<file path="src/rtl/hex_scan_ctrl.sv">
// hex_scan_ctrl: once-per-frame snapshot of the hex/LED peripheral state and
// time-multiplexed drive of a 4-digit common-anode 7-segment display with
// a blanking gap at the start of each digit slot and on-time brightness.
module hex_scan_ctrl #(
   parameter int CDivLen     = 16,
   parameter int CBlankTicks = 2
) (
   input  logic               AClkH,
   input  logic               AResetH,
   input  logic               AClkHEn,
   input  logic [15:0]        ADataHex,
   input  logic [3:0]         ADotMask,
   input  logic [3:0]         ADigitEn,
   input  logic [3:0]         ABright,
   input  logic [CDivLen-1:0] ADivLoad,
   output logic [6:0]         ASegN,
   output logic               ADpN,
   output logic [3:0]         ADigitN,
   output logic               AFrameSync
);

   typedef enum logic [0:0] {
      S_LATCH = 1'b0,
      S_SCAN  = 1'b1
   } state_t;

   localparam logic [4:0] BLANK_C = 5'(CBlankTicks);

   // Hex digit to segment pattern, gfedcba, active-high.
   function automatic logic [6:0] hexseg(input logic [3:0] nib);
      logic [6:0] seg;
      case (nib)
         4'h0:    seg = 7'h3F;
         4'h1:    seg = 7'h06;
         4'h2:    seg = 7'h5B;
         4'h3:    seg = 7'h4F;
         4'h4:    seg = 7'h66;
         4'h5:    seg = 7'h6D;
         4'h6:    seg = 7'h7D;
         4'h7:    seg = 7'h07;
         4'h8:    seg = 7'h7F;
         4'h9:    seg = 7'h6F;
         4'hA:    seg = 7'h77;
         4'hB:    seg = 7'h7C;
         4'hC:    seg = 7'h39;
         4'hD:    seg = 7'h5E;
         4'hE:    seg = 7'h79;
         4'hF:    seg = 7'h71;
         default: seg = 7'h00;
      endcase
      return seg;
   endfunction

   state_t             state_r,  state_s;
   logic [CDivLen-1:0] div_r,    div_s;
   logic [1:0]         idx_r,    idx_s;
   logic [3:0]         ph_r,     ph_s;
   logic [15:0]        hex_r,    hex_s;
   logic [3:0]         dot_r,    dot_s;
   logic [3:0]         en_r,     en_s;
   logic [3:0]         bright_r, bright_s;
   logic [6:0]         seg_r,    seg_s;
   logic               dp_r,     dp_s;
   logic [3:0]         digit_r,  digit_s;
   logic               sync_r,   sync_s;

   logic [4:0]         limit_s;
   logic [4:0]         limit_clip_s;
   logic [3:0]         nib_s;
   logic               active_s;

   // Next-state logic: frame latch, tick prescaler, phase and digit index.
   always_comb begin
      state_s  = state_r;
      div_s    = div_r;
      idx_s    = idx_r;
      ph_s     = ph_r;
      hex_s    = hex_r;
      dot_s    = dot_r;
      en_s     = en_r;
      bright_s = bright_r;
      sync_s   = 1'b0;
      case (state_r)
         S_LATCH: begin
            hex_s    = ADataHex;
            dot_s    = ADotMask;
            en_s     = ADigitEn;
            bright_s = ABright;
            div_s    = ADivLoad;
            idx_s    = 2'd0;
            ph_s     = 4'd0;
            sync_s   = 1'b1;
            state_s  = S_SCAN;
         end
         S_SCAN: begin
            if (div_r == {CDivLen{1'b0}}) begin
               div_s = ADivLoad;
               // Phase wraps 15 -> 0 by natural 4-bit overflow.
               ph_s  = ph_r + 4'd1;
               if (ph_r == 4'd15) begin
                  if (idx_r == 2'd3) begin
                     state_s = S_LATCH;
                  end else begin
                     idx_s = idx_r + 2'd1;
                  end
               end else begin
                  idx_s = idx_r;
               end
            end else begin
               div_s = div_r - CDivLen'(1);
            end
         end
         default: begin
            state_s = S_LATCH;
         end
      endcase
   end

   // Output decode from next-state values so pins switch with the FSM.
   always_comb begin
      limit_s      = BLANK_C + {1'b0, bright_s};
      limit_clip_s = (limit_s > 5'd16) ? 5'd16 : limit_s;
      nib_s        = hex_s[{idx_s, 2'b00} +: 4];
      active_s     = (state_s == S_SCAN) && en_s[idx_s] &&
                     ({1'b0, ph_s} >= BLANK_C) && ({1'b0, ph_s} < limit_clip_s);
      digit_s      = 4'hF;
      seg_s        = 7'h7F;
      dp_s         = 1'b1;
      if (active_s) begin
         digit_s = ~(4'b0001 << idx_s);
         seg_s   = ~hexseg(nib_s);
         dp_s    = ~dot_s[idx_s];
      end else begin
         digit_s = 4'hF;
         seg_s   = 7'h7F;
         dp_s    = 1'b1;
      end
   end

   // State, shadow and output registers; synchronous reset, enable-gated update.
   always_ff @(posedge AClkH) begin
      if (AResetH) begin
         state_r  <= S_LATCH;
         div_r    <= {CDivLen{1'b0}};
         idx_r    <= 2'd0;
         ph_r     <= 4'd0;
         hex_r    <= 16'h0000;
         dot_r    <= 4'h0;
         en_r     <= 4'h0;
         bright_r <= 4'h0;
         seg_r    <= 7'h7F;
         dp_r     <= 1'b1;
         digit_r  <= 4'hF;
         sync_r   <= 1'b0;
      end else if (AClkHEn) begin
         state_r  <= state_s;
         div_r    <= div_s;
         idx_r    <= idx_s;
         ph_r     <= ph_s;
         hex_r    <= hex_s;
         dot_r    <= dot_s;
         en_r     <= en_s;
         bright_r <= bright_s;
         seg_r    <= seg_s;
         dp_r     <= dp_s;
         digit_r  <= digit_s;
         sync_r   <= sync_s;
      end else begin
         state_r  <= state_r;
         div_r    <= div_r;
         idx_r    <= idx_r;
         ph_r     <= ph_r;
         hex_r    <= hex_r;
         dot_r    <= dot_r;
         en_r     <= en_r;
         bright_r <= bright_r;
         seg_r    <= seg_r;
         dp_r     <= dp_r;
         digit_r  <= digit_r;
         sync_r   <= sync_r;
      end
   end

   assign ASegN      = seg_r;
   assign ADpN       = dp_r;
   assign ADigitN    = digit_r;
   assign AFrameSync = sync_r;

endmodule

</file>
<file path="config.mk">
export PLATFORM = ihp-sg13g2
export DESIGN_NAME = hex_scan_ctrl
export DESIGN_NICKNAME = d
export VERILOG_FILES = /design/src/rtl/hex_scan_ctrl.sv
export SDC_FILE = /design/constraint.sdc
export NUM_CORES = 1
export LEC_CHECK = 0
export ABC_AREA = 1
export BUFFER_PORTS_ARGS = -buffer_cell sg13g2_buf_2
export CELL_PAD_IN_SITES_DETAIL_PLACEMENT = 1
export CELL_PAD_IN_SITES_GLOBAL_PLACEMENT = 2
export CORE_ASPECT_RATIO = 1.25
export CORE_MARGIN = 24
export CORE_UTILIZATION = 33
export CTS_BUF_LIST = sg13g2_buf_16
export DETAILED_ROUTE_END_ITERATION = 16
export GPL_TIMING_DRIVEN = 0
export PLACE_DENSITY = 0.75
export SLEW_MARGIN = 20
export SYNTH_ARGS = -nofsm -noshare
export SYNTH_HDL_FRONTEND = slang
export SYNTH_SLANG_ARGS = --single-unit
</file>
<file path="constraint.sdc">
create_clock -name AClkH -period 2.34 [get_ports AClkH]
set_input_delay 0.234 -clock AClkH [delete_from_list [all_inputs] [get_ports AClkH]]
set_output_delay 0.234 -clock AClkH [all_outputs]
set_load 0.005 [all_outputs]
</file>
Word-level counts from Yosys, hierarchy flattened
Memories as Yosys holds them, arrays and structs flattened.
Index checks and enable logic that the tools add are counted.
{"block": "totals", "register_bits": 64, "mem_bits_ro": 112, "input_bits": 47, "out_inout_bits": 13, "word_cells": 59, "mem_count": 1}
{"block": "classes", "add_sub_neg": 4, "n_lt_le_gt_ge": 4, "eq_ne": 2, "n_shift": 2, "muxes": 26, "bitwise_logic": 4, "n_reduce_logical": 4}
{"memory": "(name not given)", "depth": 16, "word_bits": 7, "read_ports": 1, "rd_ports_with_merged_regs": 0, "write_ports": 0, "line": "32", "text": "case (nib)"}
{"op": "16-bit two-way mux", "n": 2}
{"op": "16-bit one-hot mux with 2 select lines", "n": 1}
{"op": "4-bit two-way mux", "n": 5}
{"op": "16-bit zero test", "n": 1}
{"op": "16-bit by 5-bit indexed part select with 4-bit output", "n": 1}
{"op": "16-bit by 1-bit subtractor with 16-bit output, second input constant", "n": 1}
{"op": "7-bit two-way mux", "n": 2}
{"op": "4-bit one-hot mux with 2 select lines", "n": 1}
{"op": "1-bit two-way mux", "n": 7}
{"op": "7-bit inverter", "n": 1}
{"op": "2-bit two-way mux", "n": 3}
{"op": "2-bit by 4-bit adder with 5-bit output, first input constant", "n": 1}
{"op": "5-bit greater-than comparator, second input constant", "n": 1}
{"op": "4-bit by 5-bit less-than comparator with 1-bit output", "n": 1}
{"op": "5-bit two-way mux", "n": 1}
{"op": "4-bit by 1-bit adder with 4-bit output, second input constant", "n": 1}
{"op": "1-bit binary-select mux with 2-bit select", "n": 2}
{"op": "4-bit equality test, second input constant", "n": 1}
{"op": "4-bit by 2-bit greater-or-equal comparator with 1-bit output, second input constant", "n": 1}
{"op": "4-bit inverter", "n": 1}
{"op": "2-bit one-hot mux with 2 select lines", "n": 1}
{"op": "1-bit by 2-bit left shift with 4-bit output, first input constant", "n": 1}
{"op": "1-bit logical AND", "n": 3}
{"op": "2-bit by 3-bit less-than comparator with 1-bit output, second input constant", "n": 1}
{"op": "4 further kinds", "n": 5}

Logic depth before layout (Yosys ltp)
Gate-level depths: netlist of run 1.
{"block": "logic_depth", "ltp_word": 13, "ltp_mapped": 24}

Worst setup path after synthesis of run 1
No wires, ideal clock.
{"block": "synth_path", "kind": "register -> register", "from": "reg div_r[0]", "to": "reg seg_r[3], in the netlist ASegN[3]", "setup_ns": 0.119, "arrival_time_ns": 2.411, "required_time_ns": 2.221, "setup_slack_ns": -0.191, "stages_incl_launch_ff": 22, "path_buffers": 1, "synth_period_minus_slack_ns": 2.531, "path_cell_list": "dfrbpq_1 nor2_2 nand4_1 nor3_2 nand4_1 nor3_2 nand4_1 nor3_2 nand4_1 a21oi_2 nand2_2 nor2_1 nor2b_2 nand3_1 buf_4 inv_2 nand2_2 nand3_1 nand2_1 nand3_1 nand2_2 nand2_2"}
{"block": "synth_via", "elab_chain_len": 9, "word_cells_on_any_way": 19, "cone_classes": "order compare: 2; shift: 1; mux: 10; bitwise: 1; reduce/logical: 4; memory: 1"}
{"item": "start, declared", "line": "55", "text": "logic [CDivLen-1:0] div_r, div_s;"}
{"item": "start signal, assigned", "line": "144", "text": "div_r <= {CDivLen{1'b0}};"}
{"item": "start signal, assigned", "line": "157", "text": "div_r <= div_s;"}
{"item": "start signal, assigned", "line": "170", "text": "div_r <= div_r;"}
{"item": "16-bit zero test *", "line": "96", "text": "if (div_r == {CDivLen{1'b0}}) begin"}
{"item": "branches (longest 7 deep; another with memory read 16 x 7 bit)"}
{"item": "7-bit two-way mux *", "line": "129", "text": "if (active_s) begin"}
{"item": "end signal, assigned", "line": "164", "text": "seg_r <= seg_s;"}
{"item": "end signal, assigned", "line": "177", "text": "seg_r <= seg_r;"}
{"item": "end, declared", "line": "62", "text": "logic [6:0] seg_r, seg_s;"}
Mark *: on every way between the ends. The select of a mux whose other input is x is not followed.
A chain may end at the register's enable or synchronous reset.

Worst setup path in the final report of run 1
Ends and elaborated chain as after synthesis.

==> results of run 1 <==
[power by group through the flow]
| stage | logic [mW] | registers [mW] | clock network [mW] |
|---|---|---|---|
| after global placement | 0.338 | 1.59 | 0 |
| after floorplan | 0.235 | 1.58 | 0 |
| after global routing | 0.514 | 1.59 | 1.58 |
| after CTS | 0.444 | 1.58 | 1.53 |
| after detailed placement | 0.365 | 1.59 | 0 |
| final | 0.451 | 1.58 | 1.51 |
[worst paths after layout]
kind	end	cells after the start	slack, ps
worst max-delay path	ASegN[3]	25	-410
worst min-delay path	bright_r[3]	3	190
worst max register to register	ASegN[3]	25	-410
worst min register to register	bright_r[3]	2	300
[registers in the layout (all words and copies together), names as in the netlist, 2 cells and up]
register,count
idx_r,2
ph_r,4
ADigitN,4
ASegN,7
div_r,16
bright_r,4
dot_r,4
hex_r,16
en_r,4
[cell usage in the layout, fill, tap and decap left out, types with 12 or more instances in the layout]
cell	count
buf_16	17
buf_1	112
nand2_2	26
dfrbpq_1	62
buf_2	71
nand2_1	77
tiehi	64
nand3_1	40
o21ai_1	81
nor2_1	15
nor2_2	12
inv_1	65
a21oi_1	74
[routing by layer]
| layer | vias to the layer above | part of all wire, % | global-route usage (%) |
|---|---|---|---|
| Metal5 | - | 0 | 0 |
| Metal3 | 88 | 40 | 10.9 |
| Metal1 | 2276 | - | - |
| Metal4 | 0 | 4.4 | 0.411 |
| Metal2 | 2004 | 56 | 21.4 |
[cell families (layout without fill, tap and decap cells)]
logic type	Yosys count	in the layout	share of synthesized area, %
other cells	1	64	0.101
buf+inv	93	292	8.55
compound gates	166	166	21.3
xor+xnor	6	6	1.21
simple gates	207	207	25.3
flops	64	64	43.6
[cells in the mapped netlist (2+ instances only)]
cell and instances:
a21o_1 3, a21oi_1 79, a221oi_1 2, buf_1 24, buf_2 4, buf_4 3
dfrbpq_1 64, inv_1 55, inv_2 4, inv_4 3, nand2_1 83, nand2_2 20
nand2b_1 10, nand3_1 40, nand3b_1 3, nand4_1 5, nor2_1 20, nor2_2 7
nor2b_1 4, nor2b_2 5, nor3_1 4, nor3_2 5, o21ai_1 81, xnor2_1 4
xor2_1 2
[cell type report]
cell class                 instances  area, sq um
fill                            1595        11300
multi-input combinational        379         3520
sequential                        64         3140
timing repair buffer             167         1470
clock buffer                      17          771
tie                               64          464
inverter                          62          388
buffer                            31          303
clock inverter                    15         81.6
[per-stage QoR]
step	hold slack, ps	power [mW]	std cells	setup WS (ps)
finish	191	3.54	799	-409
global route	187	3.68	799	-684
floorplan	279	1.82	600	-177
global placement	292	1.92	658	-836
CTS	178	3.56	824	-294
detailed placement	300	1.95	688	-902
[worst max-delay path: cells and delay by family (launching register included)]
kind	cells	cell delay, ps
AND/OR/NAND/NOR	14	1390
AO/OA/AOI/OAI	1	100
flip-flops	1	180
buffers and inverters	10	940
[repair_timing]
| item | 4_1_cts | 5_1_grt |
|---|---|---|
| hold endpoints to repair | 0 | 0 |
| pin swaps | 27 | 27 |
| endpoints found under the setup margin | 32 | 56 |
| gates cloned | 0 | 0 |
| setup buffers | 128 | 19 |
| gates resized for setup | 31 | 24 |
==> qor.txt, run 1 <==
=================================================================================================
Run status ......................................................................... complete, but fails checks
Violated checks .................................................................... fanout limit, setup timing
# hold bufs at CTS .................................................................            0
Top cell type by total area after synthesis ........................................     dfrbpq_1
Number of vias per cell after detailed routing .....................................         5.47
Part of the power in combinational logic ...........................................        12.7%
Total via count after detailed routing .............................................         4368
Number of buffers created by CTS ...................................................           17
Static Leakage .....................................................................       689 nW
Pins over their fanout limit .......................................................            1
Routed Metal2 length ............................................................... 11800 microns
Fraction of layout instances using a drive strength above 1 ........................        21.8%
Clock tree from TritonCTS ..........................................................        built
Sequential Power Share .............................................................        44.6%
Post-synthesis area per instance ...................................................   13.4 sq um
Yosys warnings .....................................................................            1
Crit Path Max Fanout ...............................................................            8
Layout Nets ........................................................................          833
Total DRC errors in the routed layout ..............................................            0
Category of the worst setup path launch point ......................................         flop
Count of final setup violators .....................................................           12
Setup repair after global routing missed its margin ................................          yes
Wire length on Metal3 .............................................................. 8470 microns
Shortest clock period the worst path allows after layout ...........................      2750 ps
Critical R2R Launch ................................................................     div_r[0]
Worst min-delay path class .........................................................    in -> reg
Post-route design area .............................................................  10100 sq um
Height of the chip .................................................................  213 microns
Slowest stage delay, CP ............................................................       180 ps
Top cell type's share of synthesized area ..........................................        43.6%
Cell area after technology mapping .................................................   7200 sq um
Layout overhead on the synthesized area ............................................        40.8%
WL Metal4 ..........................................................................  929 microns
Maximum number of pins on one net before global-route repair .......................           17
Site row count .....................................................................           43
Detailed Route WL .................................................................. 21200 microns
Count of H-tree levels built during CTS ............................................            4
Cell at the slowest stage of the critical path .....................................     dfrbpq_2
Worst vdd rail ir drop .............................................................      7810 uV
CP Class ...........................................................................   reg -> reg
Wire length of the first global-routing pass ....................................... 33500 microns
Count of inserted tapcells .........................................................            0
Top-level port count ...............................................................           60
Worst slew margin relative to its limit ............................................        89.4%
Clock tree buffer depth ............................................................            2
Placer Congestion ..................................................................        0.497
Total net switching power ..........................................................     0.740 mW
Number of buffer cells added on primary ports ......................................           58
Switching part of the total ........................................................        20.9%
Final core utilization .............................................................        47.2%
Internal power component ...........................................................      2.80 mW
HPWL after detailed placement ...................................................... 15300 microns
Placeable core region ..............................................................  21500 sq um
Worst setup slack after layout .....................................................      -409 ps
Number of distinct library cell variants in the gate-level netlist after synthesis .           28
Gate count of the mapped netlist ...................................................          537
Pwr/cell area ......................................................................  349 nW/um^2
Number of antenna diodes ...........................................................            0
Iteration-0 DRC Markers ............................................................          208
Worst Setup SP .....................................................................     div_r[0]
Placed instance area ...............................................................   8410 sq um
Critical Path End Type .............................................................         flop
Overall routing resource usage .....................................................        7.83%
Initial cell density of the core ...................................................        33.5%
Number of register bits inferred by synthesis ......................................           64
Final Max Tran Viols ...............................................................            0
Critical path required time ........................................................      2440 ps
Number of global-route vias before repair ..........................................         4820
Critical path arrival ..............................................................      2850 ps
Maximum capacitance violations .....................................................            0
Aggregate negative setup slack .....................................................     -4450 ps
Die footprint ......................................................................  38400 sq um
Total clock sinks ..................................................................           64
Part of the cycle the worst path needs .............................................         117%
Start point of the worst min-delay path ............................................   ABright[3]
Number of search-and-repair iterations in the first detailed-routing pass ..........            4
Grt ovf ............................................................................            0
Cell at the root of the clock tree .................................................       buf_16
Clock insertion delay at the later pin of the skew report ..........................       220 ps
DRT antenna net count ..............................................................            0
Antenna violations before repair ...................................................            0
Sequential-to-total area share from yosys stat .....................................        43.6%
Clock network fraction of design power .............................................        42.7%
Hold Vio Cnt, Final ................................................................            0
Top cells by area, synth ........................................................... dfrbpq_1 44%, o21ai_1 10%, a21oi_1 10%, nand2_1 8.4%, nand3_1 5.0%
Clk slew on worst S/H paths ........................................................        20 ps
Top achievable clock speed .........................................................      364 MHz
Routed len/inst .................................................................... 26.6 microns
Die extent in x ....................................................................  180 microns
Clock tree skew after final layout .................................................      11.9 ps
Transition at the pin with the smallest max-transition slack .......................       266 ps
Most used flip-flop cell after synthesis ...........................................     dfrbpq_1
=================================================================================================
No activity file was read; power rests on OpenSTA's default activity.
==> run 2, diff against run 1 <==
- CORE_ASPECT_RATIO: 1.25 -> 0.6
==> run 2 against run 1 <==
Against the previous run: the flow still finishes with violations (fanout limit, setup timing); critical endpoint unchanged; critical path depth shrank 1; clock power hardly changed; power increased by 1.1%; via count up 2.7%; largest cell class unchanged; critical path type unchanged; combinational power rose by 7.1%.
==> qor.txt, run 2 (synthesis gave the netlist of run 1 again) <==
========================================================================================
Category of the worst setup path launch point .............................         flop
Number of vias per cell after detailed routing ............................         5.48
Clk slew on worst S/H paths ...............................................        20 ps
Initial cell density of the core ..........................................        34.5%
Top achievable clock speed ................................................      352 MHz
CP Class ..................................................................   reg -> reg
Maximum capacitance violations ............................................            0
WL Metal4 .................................................................  488 microns
Number of antenna diodes ..................................................            0
Pins over their fanout limit ..............................................            1
Storage element area ......................................................   3140 sq um
Total via count after detailed routing ....................................         4484
Final Max Tran Viols ......................................................            0
Number of global-route vias before repair .................................         5181
Part of the cycle the worst path needs ....................................         121%
Layout overhead on the synthesized area ...................................        43.4%
Number of search-and-repair iterations in the first detailed-routing pass .            4
Count of final setup violators ............................................           12
Clock tree buffer depth ...................................................            2
DRT antenna net count .....................................................            0
Pwr/cell area .............................................................  347 nW/um^2
Shortest clock period the worst path allows after layout ..................      2840 ps
Worst setup slack after layout ............................................      -499 ps
Hold Vio Cnt, Final .......................................................            0
Multi-input logic area ....................................................   3560 sq um
Number of buffer cells added on primary ports .............................           58
Most common cell after layout, fill and taps aside ........................        buf_1
Post-route total power ....................................................      3.58 mW
Setup repair after global routing missed its margin .......................          yes
Detailed Route WL ......................................................... 22700 microns
Wire length on Metal3 ..................................................... 10800 microns
Site row count ............................................................           29
Worst slew margin relative to its limit ...................................        87.8%
Routed Metal2 length ...................................................... 11400 microns
Critical path arrival .....................................................      2940 ps
Violated checks ........................................................... fanout limit, setup timing
Top-level port count ......................................................           60
Placeable core region .....................................................  20900 sq um
Antenna violations before repair ..........................................            0
Number of buffers created by CTS ..........................................           17
Total clock sinks .........................................................           64
Fraction of layout instances using a drive strength above 1 ...............        23.6%
Grt ovf ...................................................................            0
Run status ................................................................ complete, but fails checks
Height of the chip ........................................................  162 microns
Die footprint .............................................................  38800 sq um
Clock insertion delay at the later pin of the skew report .................       220 ps
Clock tree skew after final layout ........................................      3.55 ps
Critical path required time ...............................................      2440 ps
Routed len/inst ........................................................... 27.7 microns
Maximum number of pins on one net before global-route repair ..............           17
Wire length of the first global-routing pass .............................. 37000 microns
Worst min-delay path class ................................................    in -> reg
Overall routing resource usage ............................................        8.41%
Final core utilization ....................................................        49.4%
Final-layout fill cell count ..............................................         1525
Transition at the pin with the smallest max-transition slack ..............       307 ps
Placer Congestion .........................................................        0.476
Worst vdd rail ir drop ....................................................     12700 uV
HPWL after detailed placement ............................................. 16200 microns
Total DRC errors in the routed layout .....................................            0
Aggregate negative setup slack ............................................     -5040 ps
Iteration-0 DRC Markers ...................................................          200
Layout Nets ...............................................................          852
# hold bufs at CTS ........................................................            0
Commonest cells after routing, fill and taps aside ........................ 121 x buf_1, 81 x o21ai_1, 80 x buf_2
Clock tree from TritonCTS .................................................        built
Count of inserted tapcells ................................................            0
Critical Path End Type ....................................................         flop
Crit Path Max Fanout ......................................................            5
Static Leakage ............................................................       641 nW
Count of H-tree levels built during CTS ...................................            4
Cell at the root of the clock tree ........................................       buf_16
Die extent in x ...........................................................  239 microns
========================================================================================
-- run 2: cell types whose count changed in the layout (fill, tap and decap cells not counted), sizes merged --
cell and delta:
buf +19
-- run 2: layout make-up --
class	count	area share [%]
buffer	31	2.85
clock buffer	17	7.47
clock inverter	15	0.791
inverter	62	3.57
multi-input combinational	379	34.5
sequential	64	30.4
tie	64	4.50
timing repair buffer	186	15.9
-- run 2: final timing paths --
path,endpoint,slack [ps],start,depth (start not counted)
worst max-delay path,ASegN[3],-500,div_r[0],24
worst min-delay path,en_r[3],200,ADigitEn[3],3
worst max register to register,ASegN[3],-500,div_r[0],24
worst min register to register,div_r[13],300,div_r[13],2
-- run 2: what timing repair did --
item                                    4_1_cts  5_1_grt
pin swaps                                    33       38
endpoints found under the setup margin       34       61
setup buffers                               169       30
endpoints found under the hold margin         0        0
resized for setup                            28       39
-- run 2: layer usage --
metal / GRT usage, % / vias up / part of all wire [%]
Metal5: 0 / - / 0.031
Metal3: 14.1 / 84 / 47
Metal1: - / 2317 / -
Metal2: 20.1 / 2081 / 50
Metal4: 0.182 / 2 / 2.2
-- run 2: through the flow --
stage / setup slack, ps / std cells / instance area (sq um) / hold WS, ps
after floorplan: -177 / 600 / 7660 / 279
after global placement: -917 / 658 / 8190 / 290
after detailed placement: -1050 / 688 / 8410 / 298
after CTS: -344 / 864 / 10400 / 174
after global routing: -720 / 818 / 10300 / 177
final: -499 / 818 / 10300 / 196
-- run 2: power breakdown --
part / total (mW) / internal (mW) / switching (mW)
combinational: 0.483 / 0.199 / 0.284
clock: 1.52 / 1.07 / 0.450
sequential: 1.58 / 1.55 / 0.0331
-- run 2: worst max-delay path, cell delays in order (launching register included) --
cell and delay (ps):
dfrbpq_2 190, nor2_2 80, nand4_1 190, nor3_2 150
nand4_1 110, buf_2 120, nor3_2 110, buf_2 120
nand3_1 150, nor3_2 110, nand3_1 170, nor3_2 180
nand3_1 150, nand2_2 120, buf_1 90, nand3_1 80
nand3_1 50, buf_4 110, inv_2 30, nand2_2 50
nand3_1 130, nand2_1 60, nand3_1 90, nand2_2 50
nand2_2 40
==> run 3, diff against run 2 <==
- CORE_MARGIN: 24 -> 20
==> run 3 against run 2 <==
Against the previous run: core utilization rose by 1.9 points; hold slack got worse by 1.4 ps; highest routed layer is now Metal4; clock skew is 6.0 ps higher; routed wire length grew 6.0%; fmax grew 0.18%; largest cell class unchanged; cell area is 3.6% higher; clock power about the same; sequential cell count unchanged; final cell count grew 6.7%; worst setup slack improved by 5.0 ps; the run still ends with fanout limit, setup timing unresolved; via count increased by 4.7%; count of clock-buffer cells in the layout is the same.
==> qor.txt, run 3 (synthesis gave the netlist of run 1 again) <==
========================================================================================
Category of the worst setup path launch point .............................         flop
Placer Congestion .........................................................        0.491
Number of global-route vias before repair .................................         5109
Critical path arrival .....................................................      2930 ps
CP top delay family ....................................................... simple AND/OR/NAND/NOR gates
Number of logic stages on the critical path including buffering ...........           26
Height of the chip ........................................................  154 microns
Clock insertion delay at the later pin of the skew report .................       220 ps
Total clock sinks .........................................................           64
Initial cell density of the core ..........................................        34.5%
Worst vdd rail ir drop ....................................................      5990 uV
Total DRC errors in the routed layout .....................................            0
Clock tree from TritonCTS .................................................        built
Number of search-and-repair iterations in the first detailed-routing pass .            4
Run status ................................................................ complete, but fails checks
Final core utilization ....................................................        51.3%
Commonest cells after routing, fill and taps aside ........................ 172 x buf_1, 87 x buf_2, 81 x o21ai_1
Register-to-register path setup slack .....................................      -490 ps
Count of H-tree levels built during CTS ...................................            4
Critical path required time ...............................................      2440 ps
Die extent in x ...........................................................  231 microns
Worst Setup SP ............................................................     div_r[1]
Clock tree buffer depth ...................................................            2
Antenna violations before repair ..........................................            0
Clk slew on worst S/H paths ...............................................        30 ps
Cell at the root of the clock tree ........................................       buf_16
Layout overhead on the synthesized area ...................................        48.6%
Iteration-0 DRC Markers ...................................................          198
Shortest clock period the worst path allows after layout ..................      2830 ps
Grt ovf ...................................................................            0
Maximum number of pins on one net before global-route repair ..............           17
Number of buffers created by CTS ..........................................           17
Transition at the pin with the smallest max-transition slack ..............       259 ps
Worst min-delay path class ................................................    in -> reg
Hold Vio Cnt, Final .......................................................            0
Worst setup slack after layout ............................................      -494 ps
Top-level port count ......................................................           60
Routed len/inst ........................................................... 27.5 microns
Number of antenna diodes ..................................................            0
Site row count ............................................................           29
Clock tree skew after final layout ........................................      9.51 ps
Final Max Tran Viols ......................................................            0
Number of buffer cells added on primary ports .............................           58
Number of vias per cell after detailed routing ............................         5.38
Critical Path End Type ....................................................         flop
Violated checks ........................................................... fanout limit, setup timing
Slowest stage delay, CP ...................................................       190 ps
End point of the critical path ............................................     ASegN[3]
Fraction of layout instances using a drive strength above 1 ...............        21.9%
Worst r2r dst .............................................................     ASegN[3]
Cell at the slowest stage of the critical path ............................     dfrbpq_2
Setup repair after global routing missed its margin .......................          yes
Worst reg-to-reg path cell count ..........................................           26
Maximum capacitance violations ............................................            0
Aggregate negative setup slack ............................................     -7370 ps
Pwr/cell area .............................................................  343 nW/um^2
Count of final setup violators ............................................           19
Placeable core region .....................................................  20800 sq um
Pins over their fanout limit ..............................................            1
Most common cell after layout, fill and taps aside ........................        buf_1
Worst Hold Slack ..........................................................       195 ps
Layout Nets ...............................................................          907
Sum of buffers and inverters on the critical path .........................            6
Static Leakage ............................................................       603 nW
Overall routing resource usage ............................................        9.03%
Part of the cycle the worst path needs ....................................         121%
HPWL after detailed placement ............................................. 15700 microns
Top achievable clock speed ................................................      353 MHz
DRT antenna net count .....................................................            0
Worst slew margin relative to its limit ...................................        89.7%
Critical R2R Launch .......................................................     div_r[1]
Crit Path Max Fanout ......................................................            7
Total via count after detailed routing ....................................         4694
Wire length of the first global-routing pass .............................. 36000 microns
Die footprint .............................................................  35600 sq um
CP Class ..................................................................   reg -> reg
# hold bufs at CTS ........................................................            0
Detailed Route WL ......................................................... 24100 microns
Count of inserted tapcells ................................................            0
========================================================================================
[run 3: changes by cell type in the layout (fill, tap and decap cells not counted), sizes merged]
cell,change
buf,+55
[run 3: worst min path at each step]
stage,slack [ps],endpoint,cells after the start,startpoint
finish,200,bright_r[3],3,ABright[3]
global route,160,bright_r[3],3,ABright[3]
CTS,170,bright_r[3],3,ABright[3]
detailed placement,300,en_r[3],2,en_r[3]
global placement,290,hex_r[15],2,hex_r[15]
floorplan,280,bright_r[3],2,bright_r[3]
[run 3: through the flow]
| step | setup WS [ps] | power, mW | instances | area [sq um] |
|---|---|---|---|---|
| final | -494 | 3.67 | 873 | 10700 |
| after global routing | -745 | 3.81 | 873 | 10700 |
| after CTS | -343 | 3.60 | 858 | 10400 |
| after detailed placement | -1050 | 1.96 | 688 | 8410 |
| after global placement | -928 | 1.93 | 658 | 8190 |
| after floorplan | -177 | 1.82 | 600 | 7660 |
[run 3: power breakdown]
group / internal [mW] / switching, mW
Sequential: 1.55 / 0.0323
Clock: 1.07 / 0.458
Combinational: 0.244 / 0.314
Total: 2.86 / 0.805
[run 3: routing by layer]
| metal | vias to the layer above | track usage, % | wire [microns] |
|---|---|---|---|
| Metal1 | 2425 | - | - |
| Metal2 | 2149 | 21.0 | 12400 |
| Metal3 | 120 | 14.8 | 10700 |
| Metal4 | 0 | 1.19 | 979 |
| Metal5 | - | 0 | 0 |
[run 3: tightest hold or removal path: cells and delay by family]
family                 cells  cell delay [ps]
buffers and inverters      1               60
AO/OA/AOI/OAI              1               40
AND/OR/NAND/NOR            1               40
[run 3: timing repair]
item	in CTS	in global routing
setup buffers	155	77
endpoints found under the setup margin	32	53
pin swaps	29	40
gates resized for setup	18	52
gates cloned	0	0
hold endpoints to repair	0	0
[run 3: final cells by class]
cell class,count,area [sq um]
flip-flops and latches,64,3140
fillers,1569,10100
plain buffers,30,287
repair buffers,242,2050
tie cells,64,464
clock buffers,17,771
multi-input cells,379,3540
clock inverters,15,81.6
inverters,62,368
